--- config.mk ---
export PLATFORM = asap7
export DESIGN_NAME = audio_i2s_transmitter_flat
export DESIGN_NICKNAME = d
export VERILOG_FILES = /design/src/rtl/audio_i2s_transmitter_if.sv /design/src/rtl/audio_i2s_transmitter.sv /design/src/flat_wrapper.sv
export SDC_FILE = /design/constraint.sdc
export NUM_CORES = 1
export LEC_CHECK = 0
export ABC_AREA = 0
export BUFFER_PORTS_ARGS = -buffer_cell BUFx4_ASAP7_75t_R
export CORE_MARGIN = 1.5
export CORE_UTILIZATION = 55
export CORNER = TC
export DETAILED_ROUTE_END_ITERATION = 6
export PLACE_DENSITY = 0.73
export SYNTH_ARGS = -nofsm -noshare
export SYNTH_HDL_FRONTEND = slang
export SYNTH_SLANG_ARGS = --single-unit
--- constraint.sdc ---
# times in ps, capacitances in fF
create_clock -name clk -period 440 [get_ports clk]
set_input_delay 22 -clock clk [delete_from_list [all_inputs] [get_ports clk]]
set_output_delay 22 -clock clk [all_outputs]
set_load 5 [all_outputs]
--- src/rtl/audio_i2s_transmitter_if.sv ---
// Ready/valid sample stream from the audio FIFO into the I2S transmitter.
interface audio_i2s_transmitter_if #(
  parameter int DATA_W = 16
);
  logic [DATA_W-1:0] sink_data;
  logic              sink_valid;
  logic              sink_ready;

  modport master (output sink_data, output sink_valid, input  sink_ready);
  modport slave  (input  sink_data, input  sink_valid, output sink_ready);
endinterface

--- src/rtl/audio_i2s_transmitter.sv ---
// I2S transmitter: one-entry sample buffer feeding a BCLK/LRCLK/SDATA serializer that
// repeats each sample in both slots of a frame and flags underrun at frame start.
module audio_i2s_transmitter #(
  parameter int BCLK_DIV  = 8,
  parameter int SLOT_BITS = 32,
  parameter int DATA_W    = 16
)(
  input  logic                   clk,
  input  logic                   reset_n,
  input  logic                   enable,
  audio_i2s_transmitter_if.slave sink,
  output logic                   bclk,
  output logic                   lrclk,
  output logic                   sdata,
  output logic                   underrun,
  output logic [15:0]            underrun_count
);
  localparam int DW = $clog2(BCLK_DIV);
  localparam int KW = $clog2(SLOT_BITS);

  typedef enum logic {IDLE, RUN} state_t;
  state_t state;

  logic [DW-1:0]     div_cnt;
  logic [KW-1:0]     slot_bit;
  logic              started;
  logic              buf_full, ready_q;
  logic [DATA_W-1:0] buf_q, active;

  logic              hs, fall, frame_start, take, buf_full_next, nxt_lr, nxt_sd;
  logic [KW-1:0]     nxt_bit, bit_idx;
  logic [DATA_W-1:0] sh;

  assign sink.sink_ready = ready_q;

  // slot_bit/lrclk together form the frame bit counter; the first falling edge
  // after entering RUN lands on bit 0 rather than advancing.
  always_comb begin
    hs   = sink.sink_valid & ready_q;
    fall = (state == RUN) && enable && (div_cnt == DW'(BCLK_DIV - 1)) && bclk;
    if (!started) begin
      nxt_bit = '0;
      nxt_lr  = 1'b0;
    end else if (slot_bit == KW'(SLOT_BITS - 1)) begin
      nxt_bit = '0;
      nxt_lr  = ~lrclk;
    end else begin
      nxt_bit = slot_bit + 1'b1;
      nxt_lr  = lrclk;
    end
    frame_start   = fall && (nxt_bit == '0) && !nxt_lr;
    take          = frame_start && buf_full;
    buf_full_next = hs ? 1'b1 : (take ? 1'b0 : buf_full);
    // Slot bit 0 is the one-bit delay, so the active sample is stable whenever it is read.
    bit_idx = KW'(DATA_W) - nxt_bit;
    sh      = active >> bit_idx;
    nxt_sd  = (nxt_bit != '0) && (nxt_bit <= KW'(DATA_W)) && sh[0];
  end

  always_ff @(posedge clk or negedge reset_n) begin
    if (!reset_n) begin
      buf_full <= 1'b0;
      ready_q  <= 1'b0;
      buf_q    <= '0;
    end else begin
      buf_full <= buf_full_next;
      ready_q  <= !buf_full_next;
      if (hs) buf_q <= sink.sink_data;
    end
  end

  always_ff @(posedge clk or negedge reset_n) begin
    if (!reset_n) begin
      state          <= IDLE;
      bclk           <= 1'b0;
      lrclk          <= 1'b0;
      sdata          <= 1'b0;
      div_cnt        <= '0;
      slot_bit       <= '0;
      started        <= 1'b0;
      active         <= '0;
      underrun       <= 1'b0;
      underrun_count <= '0;
    end else begin
      underrun <= 1'b0;
      if (state == IDLE || !enable) begin
        // Idle or leaving RUN: pins low, frame restarts at left slot bit 0 next time.
        state    <= enable ? RUN : IDLE;
        bclk     <= 1'b0;
        lrclk    <= 1'b0;
        sdata    <= 1'b0;
        div_cnt  <= '0;
        slot_bit <= '0;
        started  <= 1'b0;
      end else begin
        if (div_cnt == DW'(BCLK_DIV - 1)) begin
          div_cnt <= '0;
          bclk    <= ~bclk;
        end else begin
          div_cnt <= div_cnt + 1'b1;
        end
        if (fall) begin
          slot_bit <= nxt_bit;
          lrclk    <= nxt_lr;
          started  <= 1'b1;
          sdata    <= nxt_sd;
          if (frame_start) begin
            if (buf_full) begin
              active <= buf_q;
            end else begin
              active   <= '0;
              underrun <= 1'b1;
              if (underrun_count != 16'hFFFF) underrun_count <= underrun_count + 1'b1;
            end
          end
        end
      end
    end
  end
endmodule

--- src/flat_wrapper.sv ---
// flat-port wrapper written by rule: the top's interface ports become plain ports
module audio_i2s_transmitter_flat 
#(
  parameter int BCLK_DIV  = 8,
  parameter int SLOT_BITS = 32,
  parameter int DATA_W    = 16
)
  (clk, reset_n, enable, bclk, lrclk, sdata, underrun, underrun_count, sink_sink_data, sink_sink_valid, sink_sink_ready);
  audio_i2s_transmitter_if #(.DATA_W(DATA_W)) sink_i ();
  input  logic clk;
  input  logic reset_n;
  input  logic enable;
  output logic bclk;
  output logic lrclk;
  output logic sdata;
  output logic underrun;
  output logic [15:0] underrun_count;
  input wire logic [$bits(sink_i.sink_data)-1:0] sink_sink_data;
  input wire logic [$bits(sink_i.sink_valid)-1:0] sink_sink_valid;
  output wire logic [$bits(sink_i.sink_ready)-1:0] sink_sink_ready;
  assign sink_i.sink_data = sink_sink_data;
  assign sink_i.sink_valid = sink_sink_valid;
  assign sink_sink_ready = sink_i.sink_ready;
  audio_i2s_transmitter #(.BCLK_DIV(BCLK_DIV), .SLOT_BITS(SLOT_BITS), .DATA_W(DATA_W)) u_core (.clk(clk), .reset_n(reset_n), .enable(enable), .sink(sink_i), .bclk(bclk), .lrclk(lrclk), .sdata(sdata), .underrun(underrun), .underrun_count(underrun_count));
endmodule
==> impl_results.md, run 1 <==
* Std-Cell Core Area at 80.4 um^2
* Vias in the first global route at 2,842
* Remaining antenna violation count after routing at 0
* Data arrival time of the critical path at 389 ps
* Cells on worst reg2reg path at 5
* Reg-to-reg slack, setup at 96 ps
* Yosys warning count at 1
* Leak Pwr at 39.4 nW
* Unique cell type count in the Yosys netlist at 32
* Die width at 12.1 um
* Post-Syn Area per Cell at 0.158 um^2
* TritonCTS sink count at 64
* Layout-stage area growth over the synthesis result at 26.4%
* Portion of the clock cycle consumed by the worst path in the final layout at 0.782
* Min cycle time layout at 344 ps
* Max-Cap Viols at 0
* Post-synthesis share of cell area spent on full adders, half adders and majority gates at 0
* Setup repair after global routing missed its margin: no
* Instance count after placement with tap cells included at 445
* Final hold violation count at 0
* Post-Layout Cell Count at 500
* Worst setup EP type: flip-flop
* Full die area at 146 um^2
* Post-Syn Instances at 286
* Buffers and inverters on the worst path at 0
* Clk pin slew, worst setup/hold paths at 35 ps
* Data required time of the critical path at 485 ps
* Worst-Skew Late Latency at 64 ps
* Fillers at 422
* Clk root buf: BUFx2_ASAP7_75t_R
* Crit start category: flip-flop
* Pin count of the biggest net entering global routing at 62
* Final net count at 449
* Fraction of the mapped netlist area in compound gates at 0.176
* Final setup TNS at 0 ps
* Wire length per cell after detailed routing at 1.60 um
* Share of synthesized area occupied by flip-flops and latches at 0.536
* Xor/xnor cell area share of the yosys netlist at 0.0396
* Remaining routing DRC violations at 0
* Number of buffers on the longest clock path at 2
* Synth async-reset ratio at 1.00
* Number of levels the H-tree was split into at 3
* PortBufs at 40
* I/O pin count at 41
* Area used by multi-input combinational logic at 18.5 um^2
* Hold depth at 4
* Top delay family on crit path: simple AND/OR/NAND/NOR gates
* Series of cell instances along the critical path: OR4x2 > OA21x2 > OR5x2 > OR4x1 > XNOR2x1
* Endpoint of the worst-slack reg-to-reg timing path: u_core.underrun_count[10]
* Critical Path Slowest Stage Cell: DFFASRHQNx1_ASAP7_75t_R
* Count of state elements after synthesis at 64
* FF-to-FF Start: u_core.slot_bit[0]
* Worst Skew at 6.00 ps
* Die span in y at 12.1 um
* Final weighted congestion in routability-driven placement at 0.549
* Combinational family with the most area after synthesis: simple AND/OR/NAND/NOR gates
* WS Path Type: reg2reg
* Commonest non-fill, non-tap cells in the layout: DFFASRHQNx1_ASAP7_75t_R (64), TIEHIx1_ASAP7_75t_R (64), BUFx2_ASAP7_75t_R (48)
* Wire length of the first global-routing pass at 1350 um
* Antenna cells at 0
* Total iterations of the first detailed-routing run at 2
* Worst voltage drop across the vdd grid at 1.74 mV
* CTS tree: built
* Vias after detailed routing at 3,107
* Initial standard-cell utilization of the core at 0.564
* Hold Startpoint: sink_sink_valid
* Final worst hold slack at 7.78 ps
* Post-layout power at 338 uW
* Delay of the slowest cell on the worst path at 100 ps
* Fraction of layout instances using a drive strength above 1 at 0.334
* Routed wire length at 800 um
* Detailed placement HPWL at 553 um
* Relative slew slack at 0.515
* Area of all sequential standard cells at 24.3 um^2
* Average vias per placed instance at 6.21
* Power per cell area at 5910 nW/um^2
* Classification of the worst-slack hold path: in2reg
* Max frequency at 2910 MHz
* Crit Path Max Fanout at 12
* Global-route usage over all layers at 0.0688
* Status: completed
* Netlist area before placement at 45.3 um^2
* Number of rows in the core area at 33
* # setup viols final at 0
* Global-route congestion overflow total at 0
* Hold worst-path end: u_core.buf_q[5]
* Dominant synthesized flop cell: DFFASRHQNx1_ASAP7_75t_R
* Final number of max-transition violations at 0
* Detailed Route Iter0 Violations at 117
* Transition time at the pin with the least slew margin at 155 ps
* CTS buffer count at 9
* Fraction of the mapped netlist area in simple logic gates at 0.192
-- logic make-up after synthesis --
logic type / after synthesis
AND/OR/NAND/NOR: 92
flip-flops: 64
buffers and inverters: 46
other: 1
AO/OA/AOI/OAI: 72
XOR/XNOR: 11
-- worst max path at each step --
stage | startpoint | to | slack (ps) | cells past startpoint
2_1_floorplan | u_core.div_cnt[1] | u_core.underrun_count[10] | 123 | 5
3_3_place_gp | u_core.slot_bit[0] | u_core.underrun_count[10] | 106 | 5
3_5_place_dp | u_core.slot_bit[0] | u_core.underrun_count[10] | 102 | 5
4_1_cts | u_core.slot_bit[0] | u_core.underrun_count[10] | 97 | 5
5_1_grt | u_core.slot_bit[0] | u_core.underrun_count[10] | 88 | 5
6_report | u_core.slot_bit[0] | u_core.underrun_count[10] | 96 | 5
-- worst reg2reg max path: cells and delay by family (launching register included) --
family	cells	stage delay [ps]
flops	1	100
xor+xnor	1	14
compound gates	1	36
simple gates	3	176
-- routing by layer --
metal	up-vias	wire, um	share of wire	GRT usage
M7	-	0	0	0
M6	0	0	0	0
M5	0	22	0.028	0.0246
M4	29	79	0.099	0.0231
M3	181	380	0.48	0.125
M2	1707	318	0.40	0.167
M1	1190	-	-	-
-- registers in the layout, indices dropped and copies added (netlist names) --
signal and count:
u_core.div_cnt 3, u_core.underrun_count 16, u_core.bclk 1, u_core.state 1
u_core.sink.sink_ready 1, u_core.slot_bit 5, u_core.active 16, u_core.sdata 1
u_core.buf_full 1, u_core.buf_q 16, u_core.underrun 1, u_core.lrclk 1
u_core.started 1
-- stage by stage --
step                      utilization  setup WS [ps]  area [um^2]
final                           0.713           96.0         57.3
after global routing            0.713           88.0         57.3
after floorplan                     -            123         48.0
after CTS                       0.712           97.4         57.2
after detailed placement        0.662            102         53.2
after global placement          0.662            106         53.2
-- cell type report --
cell class              instances  area share
flip-flops and latches         64       0.424
multi-input cells             175       0.322
repair buffers                 81       0.124
tie cells                      64      0.0489
well taps                      66      0.0336
inverters                      34      0.0260
clock buffers                   9      0.0115
clock inverters                 7     0.00993
-- cell usage after synthesis (3+ instances only) --
library cell / number / area, um^2
OR4x2_ASAP7_75t_R: 4 / 0.467
AO21x1_ASAP7_75t_R: 25 / 2.19
AND2x2_ASAP7_75t_R: 9 / 0.787
OA211x2_ASAP7_75t_R: 4 / 0.467
OR2x2_ASAP7_75t_R: 4 / 0.350
NOR3x1_ASAP7_75t_R: 3 / 0.481
OA21x2_ASAP7_75t_R: 8 / 0.816
AND3x1_ASAP7_75t_R: 5 / 0.437
INVx1_ASAP7_75t_R: 34 / 1.49
XNOR2x2_ASAP7_75t_R: 8 / 1.28
OAI21x1_ASAP7_75t_R: 27 / 3.15
NAND2x1_ASAP7_75t_R: 5 / 0.437
BUFx2_ASAP7_75t_R: 9 / 0.656
OA22x2_ASAP7_75t_R: 4 / 0.583
OR4x1_ASAP7_75t_R: 6 / 0.612
OR3x1_ASAP7_75t_R: 29 / 2.54
NOR2x1_ASAP7_75t_R: 19 / 1.66
DFFASRHQNx1_ASAP7_75t_R: 64 / 24.3
-- repair_timing --
action                                 CTS  global route
setup buffers                            0             0
hold buffers                            38             1
endpoints found under the hold margin   84             1
gates resized for setup                  0             0
-- report_power, final --
part	leakage [nW]	internal, mW	switching (mW)
Clock	1.25	0.0278	0.0673
Combinational	26.9	0.0353	0.0308
Sequential	11.2	0.161	0.0166
Power figures use the tool's default switching activity.
==> run 2: changes to the inputs <==
Settings changed: CORE_UTILIZATION 55 to 53, PLACE_DENSITY 0.73 to 0.74.
Clock period 440 ps to 300 ps, I/O delays scaled along.
==> impl_results.md, run 2 (synthesized netlist as in run 1, its figures left out) <==
* Status: completed
* Worst voltage drop across the vdd grid at 2.41 mV
* Post-DP Area at 54.9 um^2
* Portion of the clock cycle consumed by the worst path in the final layout at 0.989
* Average vias per placed instance at 6.29
* Global-route congestion overflow total at 0
* Final worst-path setup slack at 3.16 ps
* Fraction of layout instances using a drive strength above 1 at 0.376
* Data arrival time of the critical path at 342 ps
* Crit Path Max Fanout at 4
* CTS tree: built
* Std-Cell Core Area at 81.8 um^2
* Data required time of the critical path at 345 ps
* Clk pin slew, worst setup/hold paths at 37 ps
* Classification of the worst-slack hold path: in2reg
* Top flop regs: u_core.active: 16 flops, u_core.buf_q: 16 flops, u_core.underrun_count: 16 flops
* Remaining antenna violation count after routing at 0
* Final weighted congestion in routability-driven placement at 0.540
* Final number of max-transition violations at 0
* Post-route cell area at 60.2 um^2
* Worst setup EP type: flip-flop
* TritonCTS sink count at 64
* Number of rows in the core area at 33
* Max-Cap Viols at 0
* Total net switching power at 172 uW
* Pin count of the biggest net entering global routing at 65
* Relative slew slack at 0.572
* Vias after detailed routing at 3,328
* Global-route usage over all layers at 0.0722
* Area used by multi-input combinational logic at 18.7 um^2
* Total iterations of the first detailed-routing run at 4
* WS Path Type: reg2reg
* Worst-Skew Late Latency at 64 ps
* Fillers at 439
* Fraction of power consumed by the clock network at 0.299
* Net switching fraction of the power at 0.333
* Final worst hold slack at 5.80 ps
* Transition time at the pin with the least slew margin at 137 ps
* # setup viols final at 0
* I/O pin count at 41
* Power per cell area at 8560 nW/um^2
* Detailed placement HPWL at 578 um
* Routed wire length at 854 um
* Die width at 12.2 um
* Min cycle time layout at 297 ps
* Full die area at 150 um^2
* Commonest non-fill, non-tap cells in the layout: DFFASRHQNx1_ASAP7_75t_R (64), TIEHIx1_ASAP7_75t_R (64), BUFx2_ASAP7_75t_R (48)
* Wire length of the first global-routing pass at 1430 um
* Internal power component at 343 uW
* Finished Core Util at 0.736
* Relative contribution of sequential cells to total power at 0.502
* Post-layout power at 515 uW
* Worst Skew at 5.77 ps
* Die span in y at 12.2 um
* Layout-stage area growth over the synthesis result at 32.9%
* Initial standard-cell utilization of the core at 0.554
* Clk root buf: BUFx2_ASAP7_75t_R
* CTS buffer count at 9
* Number of buffers on the longest clock path at 2
* Remaining routing DRC violations at 0
* Leak Pwr at 45.0 nW
* Final net count at 478
* Placement-stage worst setup slack at 2.93 ps
* Wire length per cell after detailed routing at 1.61 um
* Gate power share at 0.199
* Detailed Route Iter0 Violations at 75
* Crit start category: flip-flop
* Final hold violation count at 0
* Number of levels the H-tree was split into at 3
* Area of all sequential standard cells at 24.3 um^2
* Max frequency at 3370 MHz
* Vias in the first global route at 3,115
* Setup repair after global routing missed its margin: yes
* PortBufs at 40
* Antenna cells at 0
run 2: changes by cell type in the layout (fill, tap and decap cells not counted):
cell	delta
BUFx10_ASAP7_75t_R	+1
AO211x2_ASAP7_75t_R	+1
INVx3_ASAP7_75t_R	-2
INVx4_ASAP7_75t_R	+1
BUFx8_ASAP7_75t_R	+1
BUFx3_ASAP7_75t_R	+27
run 2: layer usage:
metal / vias up / wire length (um) / track usage
M1: 1252 / - / -
M5: 0 / 26 / 0.0238
M3: 224 / 407 / 0.139
M7: - / 0 / 0
M4: 32 / 97 / 0.0255
M6: 0 / 0 / 0
M2: 1820 / 323 / 0.165
run 2: cell type report:
cell class                 count  area share
tap                           66      0.0320
clock inverter                 6     0.00848
timing repair buffer         109       0.160
sequential                    64       0.403
inverter                      34      0.0247
tie                           64      0.0465
clock buffer                  10      0.0143
multi-input combinational    176       0.311
run 2: final timing paths:
check | cells past startpoint | slack, ps | startpoint | end
max | 5 | 3 | u_core.div_cnt[0] | u_core.underrun_count[10]
min | 4 | 6 | sink_sink_data[7] | u_core.buf_q[7]
max reg2reg | 5 | 3 | u_core.div_cnt[0] | u_core.underrun_count[10]
max in group asynchronous | 4 | 254 | reset_n | u_core.started
min reg2reg | 1 | 54 | u_core.active[15] | u_core.active[15]
min in group asynchronous | 4 | 6 | reset_n | u_core.underrun_count[3]
run 2: metrics by stage:
step | TNS [ps] | cells
floorplan | -75.8 | 349
global placement | 0 | 464
detailed placement | 0 | 464
CTS | 0 | 521
global route | -7.56 | 529
finish | 0 | 529
run 2: worst max-delay path: stages (launching register included):
cell	delay (ps)
DFFASRHQNx1_ASAP7_75t_R	66
OR4x1_ASAP7_75t_R	51
OR3x2_ASAP7_75t_R	43
OR5x2_ASAP7_75t_R	61
OR4x1_ASAP7_75t_R	42
XNOR2x1_ASAP7_75t_R	14
run 2: power by group through the flow:
stage          Clock, mW  Combinational (mW)  Sequential [mW]
2_1_floorplan          0              0.0676            0.263
3_3_place_gp           0              0.0898            0.265
3_5_place_dp           0              0.0909            0.265
4_1_cts            0.155               0.101            0.258
5_1_grt            0.163               0.108            0.260
6_report           0.154               0.103            0.258
run 2: what timing repair did:
item | CTS | global route
hold endpoints to repair | 84 | 0
setup endpoints to repair | 1 | 4
setup buffers | 1 | 7
hold buffers | 40 | 0
cloned | 0 | 1
pin swaps | 1 | 4
==> run 3: changes to the inputs <==
Clock period 300 ps to 250 ps, I/O delays scaled along.
==> impl_results.md, run 3 (synthesized netlist as in run 1, its figures left out) <==
* Failing checks: setup timing
* Max frequency at 3420 MHz
* # setup viols final at 36
* Internal power component at 402 uW
* Post-Layout Cell Count at 553
* Vias after detailed routing at 3,398
* Fraction of layout instances using a drive strength above 1 at 0.409
* I/O pin count at 41
* Total net switching power at 206 uW
* Wire length per cell after detailed routing at 1.58 um
* Fillers at 391
* Worst setup EP type: flip-flop
* Crit Path Max Fanout at 5
* Worst Skew at 5.96 ps
* Die width at 12.2 um
* Net switching fraction of the power at 0.339
* Final weighted congestion in routability-driven placement at 0.538
* Routed wire length at 872 um
* Hold depth at 4
* Leak Pwr at 48.6 nW
* TritonCTS sink count at 64
* PortBufs at 40
* Global-route congestion overflow total at 0
* Area used by multi-input combinational logic at 18.7 um^2
* Worst-Skew Late Latency at 64 ps
* Antenna cells at 0
* Setup repair after global routing missed its margin: yes
* Instance count after placement with tap cells included at 485
* Final worst-path setup slack at -42.4 ps
* Reg-to-reg slack, setup at -42 ps
* CTS tree: built
* Number of buffers on the longest clock path at 2
* Cells on worst reg2reg path at 5
* Full die area at 150 um^2
* Average vias per placed instance at 6.14
* Commonest non-fill, non-tap cells in the layout: DFFASRHQNx1_ASAP7_75t_R (64), TIEHIx1_ASAP7_75t_R (64), BUFx2_ASAP7_75t_R (53)
* Data arrival time of the critical path at 337 ps
* FF-to-FF Start: u_core.bclk
* Global-route usage over all layers at 0.0731
* Final hold violation count at 0
* Detailed placement HPWL at 596 um
* Number of levels the H-tree was split into at 3
* M2 wire length at 321 um
* Total iterations of the first detailed-routing run at 2
* Final number of max-transition violations at 0
* Data required time of the critical path at 294 ps
* Die span in y at 12.2 um
* Status: complete, but fails checks
* Remaining antenna violation count after routing at 0
* Gate power share at 0.214
* Clk root buf: BUFx2_ASAP7_75t_R
* Pin count of the biggest net entering global routing at 65
* Clk pin slew, worst setup/hold paths at 36 ps
* Layout-stage area growth over the synthesis result at 37.5%
* Max-Cap Viols at 0
* Relative slew slack at 0.707
* Fraction of power consumed by the clock network at 0.274
* Transition time at the pin with the least slew margin at 93.7 ps
* Min cycle time layout at 292 ps
* Portion of the clock cycle consumed by the worst path in the final layout at 1.17
* Remaining routing DRC violations at 0
* Hold worst-path end: u_core.buf_q[2]
* CTS buffer count at 9
* Hold Startpoint: sink_sink_data[2]
* Top flop regs: u_core.active: 16 flops, u_core.buf_q: 16 flops, u_core.underrun_count: 16 flops
* Endpoint of the worst-slack reg-to-reg timing path: u_core.underrun_count[10]
* Std-Cell Core Area at 81.8 um^2
* Relative contribution of sequential cells to total power at 0.512
* Area of all sequential standard cells at 24.3 um^2
* Initial standard-cell utilization of the core at 0.554
* Post-route cell area at 62.3 um^2
* Wire length of the first global-routing pass at 1460 um
* Vias in the first global route at 3,141
* Detailed Route Iter0 Violations at 103
* Worst voltage drop across the vdd grid at 2.85 mV
* WS Path Type: reg2reg
* Total M3 wirelength after detailed routing at 440 um
* Post-DP Area at 56.8 um^2
* Power per cell area at 9760 nW/um^2
* Crit start category: flip-flop
* Final net count at 502
* Classification of the worst-slack hold path: in2reg
* Routed wire length on M4 at 82 um
* Post-layout power at 608 uW
* Number of rows in the core area at 33
* Critical Path Start: u_core.bclk
[run 3: cell types whose count changed in the layout (fill, tap and decap cells not counted)]
cell and change:
BUFx6f_ASAP7_75t_R +3, BUFx3_ASAP7_75t_R +16, BUFx2_ASAP7_75t_R +5, BUFx10_ASAP7_75t_R -1, INVx3_ASAP7_75t_R +2, NOR2x2_ASAP7_75t_R +1
INVx4_ASAP7_75t_R -1, NOR2x1_ASAP7_75t_R -1
[run 3: final cells by class]
type | count | area share
flip-flops and latches | 64 | 0.390
multi-input cells | 176 | 0.301
repair buffers | 133 | 0.190
tie cells | 64 | 0.0449
well taps | 66 | 0.0309
inverters | 34 | 0.0239
clock buffers | 9 | 0.0105
clock inverters | 7 | 0.00913
[run 3: what timing repair did]
item	in CTS	in global routing
hold buffers	40	5
endpoints found under the setup margin	37	43
gates cloned	1	0
hold endpoints to repair	84	5
pin swaps	6	2
setup buffers	6	1
[run 3: worst max path at each step]
stage | end | slack [ps]
floorplan | u_core.underrun_count[10] | -63
global placement | u_core.underrun_count[10] | -36
detailed placement | u_core.active[14] | -38
CTS | u_core.underrun_count[10] | -42
global route | u_core.underrun_count[10] | -47
finish | u_core.underrun_count[10] | -42
[run 3: through the flow]
| step | utilization | worst slack (ps) | setup TNS, ps | hold WS (ps) |
|---|---|---|---|---|
| 2_1_floorplan | - | -63.5 | -1391 | -8.66 |
| 3_3_place_gp | 0.694 | -36.3 | -978 | 30.4 |
| 3_5_place_dp | 0.694 | -37.8 | -1024 | 30.5 |
| 4_1_cts | 0.757 | -42.1 | -1196 | 1.82 |
| 5_1_grt | 0.761 | -46.8 | -1390 | 0.863 |
| 6_report | 0.761 | -42.4 | -1202 | 4.37 |
[run 3: worst max-delay path, cell delays in order, from the launching register on]
cell,delay (ps)
DFFASRHQNx1_ASAP7_75t_R,67
OR4x1_ASAP7_75t_R,51
OR3x2_ASAP7_75t_R,45
OR5x2_ASAP7_75t_R,52
OR4x1_ASAP7_75t_R,44
XNOR2x1_ASAP7_75t_R,14
[run 3: per-layer routing]
layer | part of all wire | vias up | GRT usage
M7 | 0 | - | 0
M6 | 0 | 0 | 0
M5 | 0.031 | 0 | 0.0252
M4 | 0.094 | 32 | 0.0173
M3 | 0.50 | 199 | 0.143
M2 | 0.37 | 1868 | 0.172
M1 | - | 1299 | -
[run 3: power by group through the flow]
| stage | Sequential, mW | Combinational [mW] | Clock (mW) |
|---|---|---|---|
| 3_3_place_gp | 0.318 | 0.113 | 0 |
| 2_1_floorplan | 0.315 | 0.0811 | 0 |
| 5_1_grt | 0.313 | 0.137 | 0.176 |
| 3_5_place_dp | 0.319 | 0.114 | 0 |
| 4_1_cts | 0.310 | 0.127 | 0.168 |
| 6_report | 0.311 | 0.130 | 0.167 |
